The PDK used here is ASAP7 with modified .lib files: the timing, capacitance and power values were changed, while the .lef, .gds and wire RC files are unchanged. All results below are for the modified .lib, and differ from what the original PDK gives.

[config.mk]
export PLATFORM = asap7
export DESIGN_NAME = opb_status_regbank
export DESIGN_NICKNAME = d
export VERILOG_FILES = /design/src/rtl/opb_status_regbank.sv
export SDC_FILE = /design/constraint.sdc
export NUM_CORES = 1
export LEC_CHECK = 0
export BUFFER_PORTS_ARGS = -buffer_cell BUFx2_ASAP7_75t_R
export CORE_MARGIN = 2
export CORE_UTILIZATION = 50
export CORNER = TC
export DETAILED_ROUTE_END_ITERATION = 7
export PLACE_DENSITY = 0.7
export SLEW_MARGIN = 10
export SYNTH_ARGS = -nofsm -noshare
export SYNTH_HDL_FRONTEND = slang
export SYNTH_SLANG_ARGS = --single-unit
export TC_NLDM_LIB_FILES = /design/modified/asap7sc7p5t_AO_RVT_TT_nldm_211120.lib /design/modified/asap7sc7p5t_INVBUF_RVT_TT_nldm_220122.lib /design/modified/asap7sc7p5t_OA_RVT_TT_nldm_211120.lib /design/modified/asap7sc7p5t_SIMPLE_RVT_TT_nldm_211120.lib /design/modified/asap7sc7p5t_SEQ_RVT_TT_nldm_220123.lib
[constraint.sdc]
# times in ps, capacitances in fF
create_clock -name OPB_Clk -period 1720 [get_ports OPB_Clk]
set_input_delay 86 -clock OPB_Clk [delete_from_list [all_inputs] [get_ports OPB_Clk]]
set_output_delay 86 -clock OPB_Clk [all_outputs]
set_load 1 [all_outputs]
[src/rtl/opb_status_regbank.sv]
// OPB slave register bank that captures per-channel user status words in live, snapshot or sticky-OR views.
// Each channel also keeps a capture count and a new-data flag.
module opb_status_regbank #(
    parameter logic [31:0] C_BASEADDR    = 32'h01080D00,
    parameter logic [31:0] C_HIGHADDR    = 32'h01080DFF,
    parameter int          C_OPB_AWIDTH  = 32,
    parameter int          C_OPB_DWIDTH  = 32,
    parameter int          C_NUM_CH      = 4,
    parameter int          C_USER_DWIDTH = 32
) (
    input  logic                                OPB_Clk,
    input  logic                                OPB_Rst,
    input  logic [0:31]                         OPB_ABus,
    input  logic [0:3]                          OPB_BE,
    input  logic [0:31]                         OPB_DBus,
    input  logic                                OPB_RNW,
    input  logic                                OPB_select,
    input  logic                                OPB_seqAddr,
    output logic [0:31]                         Sl_DBus,
    output logic                                Sl_xferAck,
    output logic                                Sl_errAck,
    output logic                                Sl_retry,
    output logic                                Sl_toutSup,
    input  logic [C_NUM_CH*C_USER_DWIDTH-1:0]   user_data_in,
    input  logic [C_NUM_CH-1:0]                 user_valid
);

    localparam int W = C_USER_DWIDTH;
    localparam int N = C_NUM_CH;

    typedef enum logic [1:0] {S_IDLE, S_ACK, S_HOLD} state_t;

    state_t                 state;
    logic                   armed;
    logic                   ack_q;
    logic [31:0]            dbus_q;
    logic [1:0]             mode;
    logic                   snap_req;
    logic [W-1:0]           live   [N];
    logic [W-1:0]           shadow [N];
    logic [15:0]            count  [N];
    logic [N-1:0]           newflag;

    logic [C_OPB_AWIDTH-1:0] off;
    logic [31:0]             wdata;
    logic [C_OPB_DWIDTH-1:0] rd_mux;
    logic [N-1:0]            data_rd;
    logic [5:0]              reg_sel;
    logic                    addr_hit;
    logic                    start;
    logic                    word_ok;
    logic                    wr_ctrl;
    logic                    use_shadow;
    logic                    unused_ok;

    function automatic logic [31:0] zext(input logic [W-1:0] v);
        logic [31:0] r;
        r        = '0;
        r[W-1:0] = v;
        return r;
    endfunction

    assign Sl_errAck  = 1'b0;
    assign Sl_retry   = 1'b0;
    assign Sl_toutSup = 1'b0;
    assign Sl_xferAck = ack_q;
    assign Sl_DBus    = dbus_q;

    assign wdata      = OPB_DBus;
    assign off        = OPB_ABus - C_BASEADDR;
    assign addr_hit   = OPB_select && (OPB_ABus >= C_BASEADDR) && (OPB_ABus <= C_HIGHADDR);
    // armed blocks a select that was already high across a reset from being acked
    assign start      = (state == S_IDLE) && addr_hit && armed;
    assign word_ok    = (off[C_OPB_AWIDTH-1:8] == '0) && (off[1:0] == 2'b00);
    assign reg_sel    = off[7:2];
    assign wr_ctrl    = start && !OPB_RNW && (OPB_BE == 4'b1111) && word_ok && (reg_sel == 6'd0);
    assign use_shadow = (mode == 2'b01) || (mode == 2'b10);
    assign unused_ok  = &{1'b0, OPB_seqAddr, wdata[30:2]};

    // register decode: CTRL, NEWFLAGS, DATA block at word 16, COUNT block at word 32
    always_comb begin
        rd_mux  = '0;
        data_rd = '0;
        if (word_ok) begin
            if (reg_sel == 6'd0)
                rd_mux[1:0] = mode;
            else if (reg_sel == 6'd1)
                rd_mux[N-1:0] = newflag;
            for (int i = 0; i < N; i++) begin
                if (reg_sel == 6'(16 + i)) begin
                    rd_mux     = zext(use_shadow ? shadow[i] : live[i]);
                    data_rd[i] = start && OPB_RNW;
                end
                if (reg_sel == 6'(32 + i))
                    rd_mux[15:0] = count[i];
            end
        end
    end

    always_ff @(posedge OPB_Clk or posedge OPB_Rst) begin
        if (OPB_Rst) begin
            state    <= S_IDLE;
            armed    <= 1'b0;
            ack_q    <= 1'b0;
            dbus_q   <= '0;
            mode     <= 2'b00;
            snap_req <= 1'b0;
        end else begin
            if (!OPB_select)
                armed <= 1'b1;
            ack_q    <= start;
            dbus_q   <= (start && OPB_RNW) ? rd_mux : '0;
            snap_req <= wr_ctrl && wdata[31];
            if (wr_ctrl)
                mode <= wdata[1:0];
            case (state)
                S_IDLE:  if (start) state <= S_ACK;
                S_ACK:   state <= S_HOLD;
                S_HOLD:  if (!OPB_select) state <= S_IDLE;
                default: state <= S_IDLE;
            endcase
        end
    end

    // per-channel capture; a capture in the same cycle as a DATA read wins over the clear
    always_ff @(posedge OPB_Clk or posedge OPB_Rst) begin
        if (OPB_Rst) begin
            for (int i = 0; i < N; i++) begin
                live[i]   <= '0;
                shadow[i] <= '0;
                count[i]  <= '0;
            end
            newflag <= '0;
        end else begin
            for (int i = 0; i < N; i++) begin
                if (user_valid[i]) begin
                    live[i]  <= user_data_in[i*W +: W];
                    count[i] <= count[i] + 16'd1;
                end
                newflag[i] <= user_valid[i] | (newflag[i] & ~data_rd[i]);
                if (snap_req && (mode == 2'b01))
                    shadow[i] <= live[i];
                else if (mode == 2'b10) begin
                    if (data_rd[i])
                        shadow[i] <= user_valid[i] ? user_data_in[i*W +: W] : '0;
                    else if (user_valid[i])
                        shadow[i] <= shadow[i] | user_data_in[i*W +: W];
                end
            end
        end
    end

endmodule
[asap7_excerpts/config.mk]
# From asap7/config.mk (excerpt)
# The design's config.mk overrides what is set with ?=.
export DONT_USE_CELLS          = *x1p*_ASAP7* *xp*_ASAP7*
export DONT_USE_CELLS          += SDF* ICG*
export MIN_ROUTING_LAYER       ?= M2
export MIN_CLK_ROUTING_LAYER   ?= M4
export MAX_ROUTING_LAYER       ?= M7
[asap7_excerpts/tech.lef]
# From asap7/lef/asap7_tech_1x_201209.lef (excerpt)
LAYER M1
  TYPE ROUTING ;
  DIRECTION VERTICAL ;
  PITCH 0.036 ;
  WIDTH 0.018 ;
END M1
LAYER M2
  TYPE ROUTING ;
  DIRECTION HORIZONTAL ;
  WIDTH 0.018 ;
  PITCH 0.045 0.036 ;
END M2
LAYER M3
  TYPE ROUTING ;
  DIRECTION VERTICAL ;
  PITCH 0.036 ;
  WIDTH 0.018 ;
END M3
LAYER M4
  TYPE ROUTING ;
  DIRECTION HORIZONTAL ;
  PITCH 0.048 ;
  WIDTH 0.024 ;
END M4
LAYER M5
  TYPE ROUTING ;
  DIRECTION VERTICAL ;
  PITCH 0.048 ;
  WIDTH 0.024 ;
END M5
LAYER M6
  TYPE ROUTING ;
  DIRECTION HORIZONTAL ;
  PITCH 0.064 ;
  WIDTH 0.032 ;
END M6
LAYER M7
  TYPE ROUTING ;
  DIRECTION VERTICAL ;
  PITCH 0.064 ;
  WIDTH 0.032 ;
  TYPE ROUTING ;
  DIRECTION VERTICAL ;
END M7
# From asap7/lef/asap7sc7p5t_28_R_1x_220121a.lef (excerpt)
SITE asap7sc7p5t
  CLASS CORE ;
  SIZE 0.054 BY 0.270 ;
END asap7sc7p5t
[asap7_excerpts/setRC.tcl]
# From asap7/setRC.tcl (excerpt)
# Resistance in kohm and capacitance in fF, per um of wire. Final timing uses extracted values instead.
set_layer_rc -layer M2 -resistance 4.62311E-02 -capacitance 1.84542E-01
set_layer_rc -layer M3 -resistance 3.63251E-02 -capacitance 1.53955E-01
set_layer_rc -layer M4 -resistance 2.03083E-02 -capacitance 1.89434E-01
set_layer_rc -layer M5 -resistance 1.93005E-02 -capacitance 1.71593E-01
set_layer_rc -layer M6 -resistance 1.18619E-02 -capacitance 1.76146E-01
set_layer_rc -layer M7 -resistance 1.25311E-02 -capacitance 1.47030E-01
set_wire_rc -signal -resistance 3.23151E-02 -capacitance 1.73323E-01
set_wire_rc -clock -resistance 5.13971E-02 -capacitance 1.44549E-01
[asap7_excerpts/modified/cells.lib]
/* modified .lib: these are not the original PDK's values */
/* An excerpt, not the whole library; the values are the modified ones that the flow read. Cells:
   for some kinds of gate, the type with the most instances after synthesis of the first run. It
   also covers part of the worst setup path after synthesis of the first run. Delay tables are given
   for some arcs of that path, cut to the rows and columns near its slews and loads. Where several
   tables fit an arc's edges, the slowest sets its delay; tables that set no delay on this path are
   left out. Further tables are examples, with their first few index points only. All files have the
   units and conditions of the first. Everything else is left out. */
/* /design/modified/asap7sc7p5t_AO_RVT_TT_nldm_211120.lib (modified) */
library (asap7sc7p5t_AO_RVT_TT_nldm_211120) {
  delay_model : table_lookup;
  capacitive_load_unit (1,ff);
  leakage_power_unit : "1pW";
  time_unit : "1ps";
  voltage_unit : "1V";
  nom_voltage : 0.7;
  lu_table_template (delay_template_7x7_x1) {
    variable_1 : input_net_transition;
    variable_2 : total_output_net_capacitance;
  }
  power_lut_template (power_template_7x7_x1) {
    variable_1 : input_transition_time;
    variable_2 : total_output_net_capacitance;
  }
  cell (AOI22x1_ASAP7_75t_R) {
    area : 0.1458;
    leakage_power () {
      value : 98.7515;
    }
    pin (Y) {
      direction : output;
      function : "(!A1 * !B1) + (!A1 * !B2) + (!A2 * !B1) + (!A2 * !B2)";
      timing () {
        related_pin : "A1";
        timing_sense : negative_unate;
        timing_type : combinational;
        cell_rise (delay_template_7x7_x1) {
          index_1 ("5, 10");
          index_2 ("0.72, 1.44, 2.88");
          values ( \
            "12.031, 14.9423, 20.6722", \
            "13.6018, 16.4423, 22.1875" \
          );
        }
      }
      internal_power () {
        related_pin : "B2";
        when : "(!A1 * !A2 * B1)";
        rise_power (power_template_7x7_x1) {
          index_1 ("5, 10, 20");
          index_2 ("0.72, 1.44, 2.88");
          values ( \
            "0.248173, 0.250514, 0.252615", \
            "0.243397, 0.246295, 0.249344", \
            "0.239196, 0.24162, 0.244723" \
          );
        }
      }
    }
    pin (A1) {
      direction : input;
      capacitance : 1.1141;
    }
    pin (A2) {
      direction : input;
      capacitance : 1.25369;
    }
    pin (B1) {
      direction : input;
      capacitance : 1.01655;
    }
    pin (B2) {
      direction : input;
      capacitance : 1.1662;
    }
  }
}
/* /design/modified/asap7sc7p5t_INVBUF_RVT_TT_nldm_220122.lib (modified) */
library (asap7sc7p5t_INVBUF_RVT_TT_nldm_211120) {
  lu_table_template (delay_template_7x7_x1) {
    variable_1 : input_net_transition;
    variable_2 : total_output_net_capacitance;
  }
  cell (BUFx2_ASAP7_75t_R) {
    area : 0.0729;
    leakage_power () {
      value : 113.234;
    }
    pin (Y) {
      direction : output;
      function : "A";
      timing () {
        related_pin : "A";
        timing_sense : positive_unate;
        timing_type : combinational;
        cell_rise (delay_template_7x7_x1) {
          index_1 ("5, 10");
          index_2 ("1.44, 2.88");
          values ( \
            "14.0541, 16.8057", \
            "15.5293, 18.2231" \
          );
        }
      }
    }
    pin (A) {
      direction : input;
      capacitance : 0.598392;
    }
  }
  cell (INVx1_ASAP7_75t_R) {
    area : 0.04374;
    leakage_power () {
      value : 39.3923;
    }
    pin (Y) {
      direction : output;
      function : "!A";
    }
    pin (A) {
      direction : input;
      capacitance : 0.663323;
    }
  }
  cell (INVx2_ASAP7_75t_R) {
    area : 0.05832;
    pin (Y) {
      direction : output;
      function : "!A";
      timing () {
        related_pin : "A";
        timing_sense : negative_unate;
        timing_type : combinational;
        cell_fall (delay_template_7x7_x1) {
          index_1 ("5, 10");
          index_2 ("1.44, 2.88, 5.76");
          values ( \
            "5.55265, 7.87796, 12.4644", \
            "7.09044, 9.54419, 14.0739" \
          );
        }
      }
    }
    pin (A) {
      direction : input;
      capacitance : 1.27631;
    }
  }
}
/* /design/modified/asap7sc7p5t_OA_RVT_TT_nldm_211120.lib (modified) */
library (asap7sc7p5t_OA_RVT_TT_nldm_211120) {
  lu_table_template (delay_template_7x7_x1) {
    variable_1 : input_net_transition;
    variable_2 : total_output_net_capacitance;
  }
  cell (OA21x2_ASAP7_75t_R) {
    area : 0.10206;
    leakage_power () {
      value : 140.479;
    }
    pin (Y) {
      direction : output;
      function : "(A1 * B) + (A2 * B)";
      timing () {
        related_pin : "A1";
        timing_sense : positive_unate;
        timing_type : combinational;
        cell_rise (delay_template_7x7_x1) {
          index_1 ("5, 10, 20");
          index_2 ("1.44, 2.88");
          values ( \
            "30.5006, 35.8334", \
            "32.6998, 38.029", \
            "37.4866, 42.7348" \
          );
        }
      }
    }
    pin (A1) {
      direction : input;
      capacitance : 0.587965;
    }
    pin (A2) {
      direction : input;
      capacitance : 0.619984;
    }
    pin (B) {
      direction : input;
      capacitance : 0.607013;
    }
  }
}
/* /design/modified/asap7sc7p5t_SIMPLE_RVT_TT_nldm_211120.lib (modified) */
library (asap7sc7p5t_SIMPLE_RVT_TT_nldm_211120) {
  lu_table_template (delay_template_7x7_x1) {
    variable_1 : input_net_transition;
    variable_2 : total_output_net_capacitance;
  }
  power_lut_template (power_template_7x7_x1) {
    variable_1 : input_transition_time;
    variable_2 : total_output_net_capacitance;
  }
  cell (AND2x2_ASAP7_75t_R) {
    area : 0.08748;
    leakage_power () {
      value : 73.3951;
    }
    pin (Y) {
      direction : output;
      function : "(A * B)";
      timing () {
        related_pin : "A";
        timing_sense : positive_unate;
        timing_type : combinational;
        cell_rise (delay_template_7x7_x1) {
          index_1 ("5, 10");
          index_2 ("1.44, 2.88, 5.76");
          values ( \
            "24.9194, 29.5145, 37.4981", \
            "26.4728, 31.054, 39.0684" \
          );
        }
      }
    }
    pin (A) {
      direction : input;
      capacitance : 0.68149;
    }
    pin (B) {
      direction : input;
      capacitance : 0.742114;
    }
  }
  cell (NAND2x1_ASAP7_75t_R) {
    area : 0.08748;
    leakage_power () {
      value : 63.8648;
    }
    pin (Y) {
      direction : output;
      function : "(!A) + (!B)";
      timing () {
        related_pin : "A";
        timing_sense : negative_unate;
        timing_type : combinational;
        cell_rise (delay_template_7x7_x1) {
          index_1 ("5, 10, 20");
          index_2 ("0.72, 1.44");
          values ( \
            "13.594, 17.4771", \
            "15.8412, 19.8517", \
            "20.6334, 24.5684" \
          );
        }
      }
      internal_power () {
        related_pin : "B";
        rise_power (power_template_7x7_x1) {
          index_1 ("5, 10, 20");
          index_2 ("0.72, 1.44");
          values ( \
            "0.193895, 0.201608", \
            "0.186267, 0.19231", \
            "0.178721, 0.183319" \
          );
        }
      }
    }
    pin (A) {
      direction : input;
      capacitance : 1.30704;
    }
    pin (B) {
      direction : input;
      capacitance : 1.30724;
    }
  }
  cell (NOR2x1_ASAP7_75t_R) {
    area : 0.08748;
    leakage_power () {
      value : 54.1614;
    }
    pin (Y) {
      direction : output;
      function : "(!A * !B)";
      timing () {
        related_pin : "A";
        timing_sense : negative_unate;
        timing_type : combinational;
        cell_rise (delay_template_7x7_x1) {
          index_1 ("5, 10");
          index_2 ("0.72, 1.44");
          values ( \
            "11.965, 15.582", \
            "13.9035, 17.549" \
          );
        }
      }
    }
    pin (A) {
      direction : input;
      capacitance : 1.33181;
    }
    pin (B) {
      direction : input;
      capacitance : 1.35285;
    }
  }
  cell (OR3x1_ASAP7_75t_R) {
    area : 0.08748;
    leakage_power () {
      value : 41.4903;
    }
    pin (Y) {
      direction : output;
      function : "(A) + (B) + (C)";
      timing () {
        related_pin : "A";
        timing_sense : positive_unate;
        timing_type : combinational;
        cell_fall (delay_template_7x7_x1) {
          index_1 ("10, 20");
          index_2 ("1.44, 2.88, 5.76, 11.52");
          values ( \
            "42.23, 50.4602, 64.7796, 91.349", \
            "46.2076, 54.4278, 68.7575, 95.3735" \
          );
        }
      }
    }
    pin (A) {
      direction : input;
      capacitance : 0.556018;
    }
    pin (B) {
      direction : input;
      capacitance : 0.519878;
    }
    pin (C) {
      direction : input;
      capacitance : 0.520147;
    }
  }
  cell (OR4x1_ASAP7_75t_R) {
    area : 0.10206;
    pin (Y) {
      direction : output;
      function : "(A) + (B) + (C) + (D)";
      timing () {
        related_pin : "D";
        timing_sense : positive_unate;
        timing_type : combinational;
        cell_fall (delay_template_7x7_x1) {
          index_1 ("40, 80, 160");
          index_2 ("0.72, 1.44, 2.88");
          values ( \
            "59.7161, 65.3695, 74.4932", \
            "66.5229, 72.353, 81.8385", \
            "76.1639, 82.338, 92.1826" \
          );
        }
      }
    }
    pin (A) {
      direction : input;
      capacitance : 0.560404;
    }
    pin (B) {
      direction : input;
      capacitance : 0.518744;
    }
    pin (C) {
      direction : input;
      capacitance : 0.51491;
    }
    pin (D) {
      direction : input;
      capacitance : 0.533198;
    }
  }
  cell (OR5x1_ASAP7_75t_R) {
    area : 0.11664;
    pin (Y) {
      direction : output;
      function : "(A) + (B) + (C) + (D) + (E)";
      timing () {
        related_pin : "E";
        timing_sense : positive_unate;
        timing_type : combinational;
        cell_fall (delay_template_7x7_x1) {
          index_1 ("40, 80");
          index_2 ("1.44, 2.88, 5.76");
          values ( \
            "78.0974, 88.2022, 104.685", \
            "84.9518, 95.1976, 111.832" \
          );
        }
      }
    }
    pin (A) {
      direction : input;
      capacitance : 0.485661;
    }
    pin (B) {
      direction : input;
      capacitance : 0.441487;
    }
    pin (C) {
      direction : input;
      capacitance : 0.439926;
    }
    pin (D) {
      direction : input;
      capacitance : 0.440518;
    }
    pin (E) {
      direction : input;
      capacitance : 0.475587;
    }
  }
  cell (TIEHIx1_ASAP7_75t_R) {
    area : 0.04374;
    leakage_power () {
      value : 0.412112;
    }
    pin (H) {
      direction : output;
      function : "1";
    }
  }
  cell (XOR2x2_ASAP7_75t_R) {
    area : 0.16038;
    leakage_power () {
      value : 167.506;
    }
    pin (Y) {
      direction : output;
      function : "(A * !B) + (!A * B)";
      timing () {
        related_pin : "B";
        timing_sense : negative_unate;
        timing_type : combinational;
        when : "A";
        cell_rise (delay_template_7x7_x1) {
          index_1 ("20, 40, 80");
          index_2 ("1.44, 2.88, 5.76");
          values ( \
            "50.5708, 55.6495, 64.3719", \
            "58.445, 63.6119, 72.3286", \
            "69.6821, 74.7581, 83.4682" \
          );
        }
      }
    }
    pin (A) {
      direction : input;
      capacitance : 0.865587;
    }
    pin (B) {
      direction : input;
      capacitance : 0.913709;
    }
  }
}
/* /design/modified/asap7sc7p5t_SEQ_RVT_TT_nldm_220123.lib (modified) */
library (asap7sc7p5t_SEQ_RVT_TT_nldm_220123) {
  lu_table_template (delay_template_7x7) {
    variable_1 : input_net_transition;
    variable_2 : total_output_net_capacitance;
  }
  power_lut_template (passive_power_template_7x1) {
    variable_1 : input_transition_time;
  }
  cell (DFFASRHQNx1_ASAP7_75t_R) {
    area : 0.37908;
    leakage_power () {
      value : 141.392;
    }
    pin (QN) {
      direction : output;
      function : "IQN";
      timing () {
        related_pin : "CLK";
        timing_sense : non_unate;
        timing_type : rising_edge;
        cell_rise (delay_template_7x7) {
          index_1 ("5, 10");
          index_2 ("0.72, 1.44");
          values ( \
            "58.466, 64.3788", \
            "60.4322, 66.343" \
          );
        }
      }
    }
    pin (CLK) {
      direction : input;
      capacitance : 0.620285;
      internal_power () {
        when : "(!D * !RESETN * !SETN * !QN)";
        rise_power (passive_power_template_7x1) {
          index_1 ("5, 10");
          values ( \
            "0.165549, 0.163747" \
          );
        }
      }
    }
    pin (D) {
      direction : input;
      capacitance : 0.75265;
    }
    pin (RESETN) {
      direction : input;
      capacitance : 0.991319;
    }
    pin (SETN) {
      direction : input;
      capacitance : 1.44646;
    }
    ff (IQN,IQNN) {
      clear : "!SETN";
      clocked_on : "CLK";
      next_state : "!D";
      preset : "!RESETN";
    }
  }
}
The following results are with the modified .lib, not the original.
Cells and area after synthesis of the first run, for the excerpt's cell types
- instances and area (library cell ; count ; total area (µm²)):
    DFFASRHQNx1 ; 363 ; 137.606
    INVx1 ; 273 ; 11.941
    NAND2x1 ; 212 ; 18.546
    BUFx2 ; 163 ; 11.883
    OA21x2 ; 148 ; 15.105
    AOI22x1 ; 126 ; 18.371
    NOR2x1 ; 92 ; 8.048
    AND2x2 ; 69 ; 6.036
    OR3x1 ; 41 ; 3.587
    XOR2x2 ; 36 ; 5.774
    OR4x1 ; 36 ; 3.674
    OR5x1 ; 26 ; 3.033
    INVx2 ; 2 ; 0.117
    TIEHIx1 ; 1 ; 0.044
    types not in the excerpt (29) ; 586 ; 78.922
    total ; 2174 ; 322.685

Slew, load and delay along the worst setup path after synthesis of the first run
Ideal clock, no wire load.
- kind: input port to flip-flop
- arrival at the input port: 86.0 ps
- arcs (library cell ; arc ; edge in and out ; input transition (ps) ; load (fF) ; arc delay (ps)):
    INVx2 ; A -> Y ; rise -> fall ; 0.0 ; 5.03 ; 9.7
    OR3x1 ; A -> Y ; fall -> fall ; 17.1 ; 3.57 ; 56.7
    OR5x1 ; E -> Y ; fall -> fall ; 43.1 ; 2.91 ; 88.9
    OR5x1 ; E -> Y ; fall -> fall ; 44.5 ; 2.44 ; 85.9
    OR3x1 ; C -> Y ; fall -> fall ; 40.0 ; 3.63 ; 65.5
    OR4x1 ; D -> Y ; fall -> fall ; 43.7 ; 0.91 ; 61.8
    XOR2x2 ; B -> Y ; fall -> rise ; 22.1 ; 0.75 ; 49.0
- data arrival time: 503.5 ps
- required time: 1694.7 ps
- setup slack: 1191.2 ps

The following results are with the modified .lib, not the original.
==> results of run 1 <==
[worst paths after layout]
| kind | startpoint | to | slack (ps) | cells past startpoint |
|---|---|---|---|---|
| min in group OPB_Clk | OPB_select | armed | 16 | 2 |
| max | OPB_ABus[9] | Sl_DBus[22] | 1060 | 8 |
| min reg2reg | shadow[64] | shadow[64] | 69 | 1 |
| max in group asynchronous | OPB_Rst | live[35] | 1391 | 5 |
| max reg2reg | state[0] | shadow[103] | 1107 | 8 |
| min | OPB_Rst | live[20] | 11 | 2 |
[per-stage QoR]
stage / hold WS (ps) / cell area [sq um] / std cells
floorplan: 64.88 / 338.6 / 2538
global placement: 69.10 / 350.3 / 2829
detailed placement: 70.07 / 350.3 / 2829
CTS: 14.33 / 358.9 / 2869
global route: 13.83 / 359.7 / 2871
finish: 10.91 / 359.7 / 2871
[cells in the mapped netlist, drive strengths merged]
cell and instances:
AND4 8, OA211 81, NOR2 93, AO22 65, NAND2 213, AOI221 6
INV 275, AOI22 126, NOR3 5, OA33 5, OR3 41, OA22 6
AOI21 9, AOI211 2, OAI22 5, OR2 14, AND3 26, DFFASRHQN 363
AND2 71, AO31 64, AND5 10, BUF 181, OA222 19, OR4 36
AO21 99, TIELO 1, AO32 6, TIEHI 1, OA31 6, AO221 83
OA21 148, OAI21 34, OR5 26, XNOR2 10, XOR2 36
[cell type report]
class | instances | area (sq um) | area share, %
multi-input cells | 1353 | 159.5 | 44.33
flip-flops and latches | 363 | 137.6 | 38.25
repair buffers | 241 | 19.11 | 5.314
tie cells | 366 | 16.01 | 4.450
inverters | 275 | 12.13 | 3.372
clock buffers | 24 | 7.042 | 1.958
well taps | 233 | 6.794 | 1.889
clock inverters | 16 | 1.560 | 0.4337
[per-layer routing]
layer | up-vias | share of wire (%) | routed length (um)
M1 | 8255 | - | -
M2 | 13530 | 34 | 2815
M3 | 1923 | 47 | 3956
M4 | 209 | 15 | 1288
M5 | 0 | 3.6 | 300
M6 | 0 | 0 | 0
M7 | - | 0 | 0
[worst max-delay path: cells and delay by family]
kind	cells	cell delay (ps)
compound gates	1	37
buf+inv	1	15
simple gates	6	542
[kinds of logic after synthesis]
group / after synthesis / synth area share, %
other: 2 / 0.02711
AO/OA/AOI/OAI: 764 / 31.70
XOR/XNOR: 46 / 2.291
buffers and inverters: 456 / 7.907
AND/OR/NAND/NOR: 543 / 15.43
flip-flops: 363 / 42.64
[flip-flops by register name (all words and copies together), names as in the netlist]
register / count
newflag: 4
snap_req: 1
armed: 1
Sl_DBus: 32
live: 128
state: 2
shadow: 128
count: 64
Sl_xferAck: 1
mode: 2
[power breakdown]
group          internal (W)   total, W  switching (W)
logic             0.0000336  0.0000875      0.0000539
registers          0.000140   0.000170      0.0000299
clock network     0.0000627   0.000177       0.000115
total              0.000236   0.000435       0.000198
[cells in the final DEF, fill, tap and decap left out, types with 7 or more instances in the layout]
cell type,count
BUFx16f,20
OA21x2,148
INVx1,270
AOI21x1,9
BUFx3,27
OAI21x1,34
AO221x1,83
OR3x1,41
OA211x2,81
AND2x2,69
BUFx2,207
XOR2x2,36
AND4x1,7
AO21x1,99
AOI22x1,126
OA222x2,19
INVx2,9
DFFASRHQNx1,363
AO22x2,60
AND5x1,10
OR4x1,36
OR2x2,14
AO31x2,64
NOR2x1,92
NAND2x1,212
TIEHIx1,363
AND3x1,26
OR5x1,26
XNOR2x2,9
==> qor.csv, run 1 <==
metric,value,unit
area growth from synthesis to layout,11.48,%
# Max-Cap Violations,0,
first-pass GRT wire length,12.27,mm
Worst path slowest cell,AND4x2,
Worst-Margin Slew,428.0,ps
Final Util,56.57,%
Congestion Overflow GR,0,
total track usage,11.11,%
Worst-Skew Late Latency,83,ps
chip height,29.40,um
Die X,29.40,um
pre-CTS WS,993.4,ps
antenna-violating nets left,0,
detailed placement HPWL,5.714,mm
GR Layer Usage M2,26.40,%
cell taking the most area after synthesis,DFFASRHQNx1,
Max Slew Vio Count,61,
total power,0.0004346,W
critical path class,in -> reg,
failing checks,slew limit,
M3 Use GR,21.82,%
min cycle time layout,659.8,ps
PortBufs,207,
row count,93,
ANT cells,0,
CTS Sinks,363,
Nets,2827,
initial core utilization,50.74,%
cts hold-fix bufs,0,
"Setup Fix Bufs, Post-CTS",0,
final hold violation count,0,
Setup Skew,12.38,ps
Clock Tree Root,BUFx8,
CTS tree,built,
syn_area_per_cell,0.1484,sq um
WP data arrival,705,ps
RSZ-0062 raised after global routing,false,
H-tree levels,1,
core area,635.9,sq um
Worst setup EP type,flop,
largest net degree at the start of global routing,138,
FMAX,1516,MHz
post-synthesis register bit count,363,
period utilization,38.36,%
Gate Count Post-Synth,2174,
First-pass DRT Iterations,4,
CP Max Fanout,21,
register area share after synthesis,42.64,%
share of layout cells above drive strength 1,30.63,%
Pleak,166.3,nW
Hold Crit Class,in -> async,
outcome,"complete, but fails checks",
Startpoint Class,input port,
DR DRC count,0,
"Cell Chain, Critical Path",BUFx2 > OR4x1 > OR4x1 > OR5x1 > NOR2x2 > AND4x2 > NAND2x2 > AOI211x1,
final number of setup-violating endpoints,0,
Via-to-Cell Ratio,8.331,
Fill cells,3396,
TritonCTS Buffers,22,
IO Pins,241,
"Warnings, synthesis",1,
# resized after CTS,0,
initial DRC count,740,
Max VDD drop,775.2,uV
clk slew on worst S/H paths,17,ps
WL/cell,2.912,um
Yosys top cell area share,42.64,%
DR vias,23920,
die area,864.6,sq um
Critical Path RT,1765,ps
relative slew slack,-33.75,%
Netlist cell types,43,
post-synthesis cell area,322.7,sq um
pwr dens,1208,mW/mm^2
clock buffer depth,3,
vias in the first global route,20820,
"wirelength, routed",8.361,mm
"slowest stage delay, CP",113,ps
M4 usage,3.866,%
Synth area leaders,"DFFASRHQNx1 (43%), NAND2x1 (5.7%), AOI22x1 (5.7%), OA21x2 (4.7%), AO31x2 (4.6%)",
Most common cell on crit path,OR4x1,
layer with the highest usage,M2,
setup TNS,0,ps
setup ws final,1060,ps
gpl congestion,0.5781,
Power figures use the tool's default switching activity.
==> run 2, diff against run 1 <==
PLACE_DENSITY = 0.73   (was 0.7)
clock period = 534 ps   (was 1720 ps; I/O delays follow)
The following results are with the modified .lib, not the original.
==> run 2 against run 1 <==
  * The flow finishes with violations (setup timing)
  * Clock-buffer cell count grew 2
  * Flip-flop and latch count did not move
  * Cell area grew 6.0%
  * First-iteration DRC count fell by 2.0%
  * Sequential power rose to 3.2 times the previous value
  * Combinational power grew to 3.7 times the previous value
  * Utilization increased by 3.4 points
  * Non-clock buffer count rose by 275
  * Wire length decreased by 0.65%
  * Clock power rose to 3.2 times the previous value
  * Worst setup slack lost 1100 ps
==> qor.csv, run 2 (same netlist as run 1, synthesis figures left out) <==
metric,value,unit,change
Setup Skew,10.40,ps,was 12.38 ps
RSZ-0062 raised after global routing,false,,unchanged
chip height,29.40,um,unchanged
Comb power frac,22.5,%,was 20.1%
DR DRC count,0,,unchanged
FMAX,1861,MHz,
Cell Int Power,0.0007856,W,was 0.0002361 W
Worst setup EP type,flop,,unchanged
pre-CTS WS,3.268,ps,was 993.4 ps
CTS tree,built,,unchanged
min cycle time layout,537.5,ps,
# resized after CTS,0,,unchanged
setup ws final,-3.487,ps,was 1060 ps
"Cell Chain, Critical Path",NAND2x1 > OR5x1 > OR4x1 > OR3x1 > OR5x1 > BUFx3 > AOI22x1 > AOI22x1,,was BUFx2 > OR4x1 > OR4x1 > OR5x1 > NOR2x2 > AND4x2 > NAND2x2 > AOI211x1
"commonest non-fill, non-tap cell in the layout",BUFx2,,
Worst-Margin Slew,295.3,ps,was 428.0 ps
Hold Crit Class,in -> reg,,was in -> async
failing checks,setup timing,,was slew limit
setup TNS,-7.438,ps,was 0 ps
Min Hold Slack,2.398,ps,was 10.91 ps
NetSw,0.0006458,W,was 0.0001983 W
final number of setup-violating endpoints,5,,was 0
critical path class,reg -> reg,,was in -> reg
initial DRC count,725,,was 740
vias in the first global route,22450,,was 20820
share of layout cells above drive strength 1,37.16,%,was 30.63%
Nets,3102,,was 2827
Startpoint Class,flop,,was input port
antenna-violating nets left,0,,unchanged
Sw Share,45.11,%,was 45.62%
Congestion Overflow GR,0,,unchanged
First-pass DRT Iterations,4,,unchanged
first-pass GRT wire length,12.58,mm,was 12.27 mm
Via-to-Cell Ratio,7.976,,was 8.331
relative slew slack,7.732,%,was -33.75%
Clock Tree Root,BUFx8,,unchanged
DR vias,25080,,was 23920
detailed placement HPWL,5.897,mm,was 5.714 mm
DP Area,355.1,sq um,was 350.3 sq um
CP Max Fanout,31,,was 21
Pleak,188.7,nW,was 166.3 nW
Worst Path Buf+Inv,1,,unchanged
final hold violation count,0,,unchanged
clk slew on worst S/H paths,20,ps,was 17 ps
Worst-Skew Late Latency,81,ps,was 83 ps
die area,864.6,sq um,unchanged
CTS Sinks,363,,unchanged
WP data arrival,603,ps,was 705 ps
most frequent cells in the layout,"BUFx2 (439), DFFASRHQNx1 (363), TIEHIx1 (363), INVx1 (270), NAND2x1 (212)",,"was DFFASRHQNx1 (363), TIEHIx1 (363), INVx1 (270), NAND2x1 (212), BUFx2 (207)"
"slowest stage delay, CP",82,ps,was 113 ps
IO Pins,241,,unchanged
"delay-heaviest family, CP",simple AND/OR/NAND/NOR gates,,unchanged
row count,93,,unchanged
pwr dens,3753,mW/mm^2,was 1208 mW/mm^2
period utilization,100.7,%,
# Max-Cap Violations,0,,unchanged
TritonCTS Buffers,22,,unchanged
gpl congestion,0.6051,,was 0.5781
share of power burned in registers,37.8,%,was 39.1%
H-tree levels,1,,unchanged
core area,635.9,sq um,unchanged
Critical Path RT,600,ps,was 1765 ps
ANT cells,0,,unchanged
WL/cell,2.641,um,was 2.912 um
Die X,29.40,um,unchanged
Worst path slowest cell,OR5x1,,was AND4x2
post-route cell area,381.5,sq um,was 359.7 sq um
Max Slew Vio Count,0,,was 61
largest net degree at the start of global routing,125,,was 138
total track usage,11.16,%,was 11.11%
total power,0.001432,W,was 0.0004346 W
PortBufs,207,,unchanged
clock buffer depth,3,,unchanged
outcome,"complete, but fails checks",,unchanged
Largest regs,"live (128), shadow (128), count (64)",,unchanged
Clk pwr share,39.7,%,was 40.8%
"wirelength, routed",8.307,mm,was 8.361 mm
initial core utilization,50.74,%,unchanged
Max VDD drop,2881,uV,was 775.2 uV
area growth from synthesis to layout,18.21,%,was 11.48%
==> run 2: power groups by stage <==
stage                     combinational, W  sequential, W  clock (W)
final                             0.000322       0.000541   0.000568
after global routing              0.000338       0.000546   0.000590
after CTS                         0.000318       0.000540   0.000570
after detailed placement          0.000295       0.000549          0
after global placement            0.000290       0.000546          0
after floorplan                   0.000229       0.000544          0
==> run 2: layout make-up <==
type	count	area [sq um]
clock buffer	26	7.246
clock inverter	13	1.312
fill	3296	254.5
inverter	275	12.23
multi-input combinational	1353	159.5
sequential	363	137.6
tap	233	6.794
tie	366	16.01
timing repair buffer	516	40.78
==> run 2: worst reg2reg max path: cells and delay by family, from the launching register on <==
family	cells	stage delay (ps)
simple gates	5	302
compound gates	2	104
flops	1	77
buf+inv	1	40
==> run 2: path summary, 6_finish.rpt <==
path / startpoint / end / slack (ps) / cells past startpoint
worst max-delay path: state[0] / shadow[88] / -3 / 8
worst min-delay path: user_data_in[1] / shadow[97] / 2 / 5
worst max register to register: state[0] / shadow[88] / -3 / 8
worst min register to register: shadow[66] / shadow[66] / 68 / 1
max in group asynchronous: OPB_Rst / shadow[110] / 381 / 7
min in group asynchronous: OPB_Rst / shadow[61] / 8 / 6
==> run 2: through the flow <==
step                      std cells  utilization [%]
after detailed placement       2872            55.84
after floorplan                2538                -
final                          3145            59.98
after CTS                      3138            59.79
after global placement         2872            55.84
after global routing           3145            59.98
==> run 2: what timing repair did <==
| action | in CTS | in global routing |
|---|---|---|
| setup buffers | 0 | 0 |
| hold endpoints to repair | 383 | 7 |
| hold buffers | 227 | 5 |
==> run 2: layer usage <==
metal	up-vias	wire (um)	global-route usage, %
M1	8804	-	-
M2	14020	2698	26.06
M3	2056	4137	23.08
M4	204	1240	3.427
M5	4	228	1.848
M6	0	2	0
M7	-	0	0
==> run 3, diff against run 2 <==
CTS_BUF_LIST = BUFx4_ASAP7_75t_R BUFx8_ASAP7_75t_R   (was not set)
GPL_TIMING_DRIVEN = 0   (was not set)
MAX_ROUTING_LAYER = M5   (was not set)
The following results are with the modified .lib, not the original.
==> run 3 against run 2 <==
  * The flow still finishes with violations (setup timing)
  * Largest cell class unchanged
  * Critical path type unchanged
  * Combinational power about the same
  * Fmax increased by 0.53%
  * Sequential power increased by 1%
==> qor.csv, run 3 (same netlist as run 1, synthesis figures left out) <==
metric,value,unit,change
final number of setup-violating endpoints,1,,was 5
CP Max Fanout,5,,was 31
first-pass GRT wire length,13.76,mm,was 12.58 mm
most frequent cells in the layout,"BUFx2 (581), DFFASRHQNx1 (363), TIEHIx1 (363), INVx1 (272), NAND2x1 (212)",,"was BUFx2 (439), DFFASRHQNx1 (363), TIEHIx1 (363), INVx1 (270), NAND2x1 (212)"
clk slew on worst S/H paths,14,ps,was 20 ps
TritonCTS Buffers,47,,was 22
M2 Routed Length,2.986,mm,was 2.698 mm
gpl congestion,0.6971,,was 0.6051
initial core utilization,50.74,%,unchanged
clock buffer depth,3,,unchanged
CTS Sinks,363,,unchanged
"wirelength, routed",9.515,mm,was 8.307 mm
Largest regs,"live (128), shadow (128), count (64)",,unchanged
Clock Tree Root,BUFx8,,unchanged
Hold Crit Class,in -> reg,,unchanged
RSZ-0062 raised after global routing,true,,was false
FMAX,1870,MHz,was 1861 MHz
share of layout cells above drive strength 1,40.18,%,was 37.16%
First-pass DRT Iterations,4,,unchanged
pwr dens,3815,mW/mm^2,was 3753 mW/mm^2
chip height,29.40,um,unchanged
Worst-Skew Late Latency,77,ps,was 81 ps
Worst-Margin Slew,268.8,ps,was 295.3 ps
total track usage,16.55,%,was 11.16%
Critical Path RT,586,ps,was 600 ps
M4 wire length,1.514,mm,was 1.240 mm
H-tree levels,2,,was 1
critical path class,reg -> reg,,unchanged
DR vias,26340,,was 25080
DR DRC count,0,,unchanged
Via-to-Cell Ratio,8.008,,was 7.976
min cycle time layout,534.7,ps,was 537.5 ps
Max VDD drop,1867,uV,was 2881 uV
core area,635.9,sq um,unchanged
failing checks,setup timing,,unchanged
period utilization,100.1,%,was 100.7%
M3 WL,4.593,mm,was 4.137 mm
detailed placement HPWL,7.148,mm,was 5.897 mm
initial DRC count,798,,was 725
setup ws final,-0.6597,ps,was -3.487 ps
Worst setup EP type,flop,,unchanged
IO Pins,241,,unchanged
WP data arrival,587,ps,was 603 ps
# Max-Cap Violations,0,,unchanged
Setup Skew,7.129,ps,was 10.40 ps
CTS tree,built,,unchanged
ANT cells,0,,unchanged
row count,93,,unchanged
"commonest non-fill, non-tap cell in the layout",BUFx2,,unchanged
Startpoint Class,flop,,unchanged
die area,864.6,sq um,unchanged
largest net degree at the start of global routing,90,,was 125
pre-CTS WS,-18.04,ps,was 3.268 ps
Die X,29.40,um,unchanged
Max Slew Vio Count,0,,unchanged
Nets,3227,,was 3102
vias in the first global route,23530,,was 22450
setup TNS,-0.6597,ps,was -7.438 ps
WL/cell,2.893,um,was 2.641 um
antenna-violating nets left,0,,unchanged
Congestion Overflow GR,0,,unchanged
relative slew slack,16.01,%,was 7.732%
outcome,"complete, but fails checks",,unchanged
final hold violation count,0,,unchanged
area growth from synthesis to layout,20.99,%,was 18.21%
Pleak,196.5,nW,was 188.7 nW
PortBufs,201,,was 207
==> run 3: cell count changes in the layout (fill, tap and decap cells not counted), sizes merged <==
cell	before	now
INV	287	291
CKINVDC	1	0
BUF	542	683
==> run 3: path summary, 6_finish.rpt <==
kind                               start     endpoint  slack (ps)  cells after the start
max in group asynchronous        OPB_Rst  shadow[108]         358                      7
min reg2reg                   shadow[77]   shadow[77]          70                      1
max reg2reg                    count[32]    count[47]        -0.7                      6
max                            count[32]    count[47]        -0.7                      6
min in group asynchronous        OPB_Rst     live[52]          15                      6
min                        user_valid[3]     count[0]           3                      3
==> run 3: stage by stage <==
step	hold WS [ps]	std cells	cell area [sq um]	util, %	total power [W]
finish	3.107	3289	390.4	61.39	0.001490
global route	0.02230	3289	390.4	61.39	0.001537
CTS	0.01680	3268	388.7	61.13	0.001476
detailed placement	42.54	2976	361.9	56.92	0.0008416
global placement	42.03	2972	360.1	56.62	0.0008339
floorplan	24.06	2538	338.6	-	0.0007730
==> run 3: final cells by class <==
cell class                 instances  area (sq um)
sequential                       363         137.6
tap                              233         6.794
buffer                           181         13.46
fill                            3358         245.5
clock inverter                    16         1.094
clock buffer                      67         10.26
tie                              366         16.01
inverter                         275         12.20
multi-input combinational       1353         159.5
timing repair buffer             435         33.45
==> run 3: routing by layer <==
| metal | part of all wire (%) | GRT usage (%) |
|---|---|---|
| M3 | 48 | 25.87 |
| M5 | 4.4 | 3.559 |
| M2 | 31 | 28.84 |
| M6 | 0 | - |
| M7 | 0 | - |
| M4 | 16 | 3.915 |
==> run 3: critical path, stage by stage, from the launching register on <==
cell and delay [ps]:
DFFASRHQNx1 83, OR3x2 74, OR5x1 88, OR5x1 85, OR3x2 70, OR4x1 61, XOR2x2 50
==> run 3: report_power, final <==
part	switching [W]	internal, W
Sequential	0.0000957	0.000452
Clock	0.000366	0.000255
Combinational	0.000191	0.000130
==> run 3: repair_timing <==
action,4_1_cts,5_1_grt
setup buffers,3,9
pin swaps,4,3
endpoints found under the hold margin,307,12
hold buffers,206,12
endpoints found under the setup margin,6,5
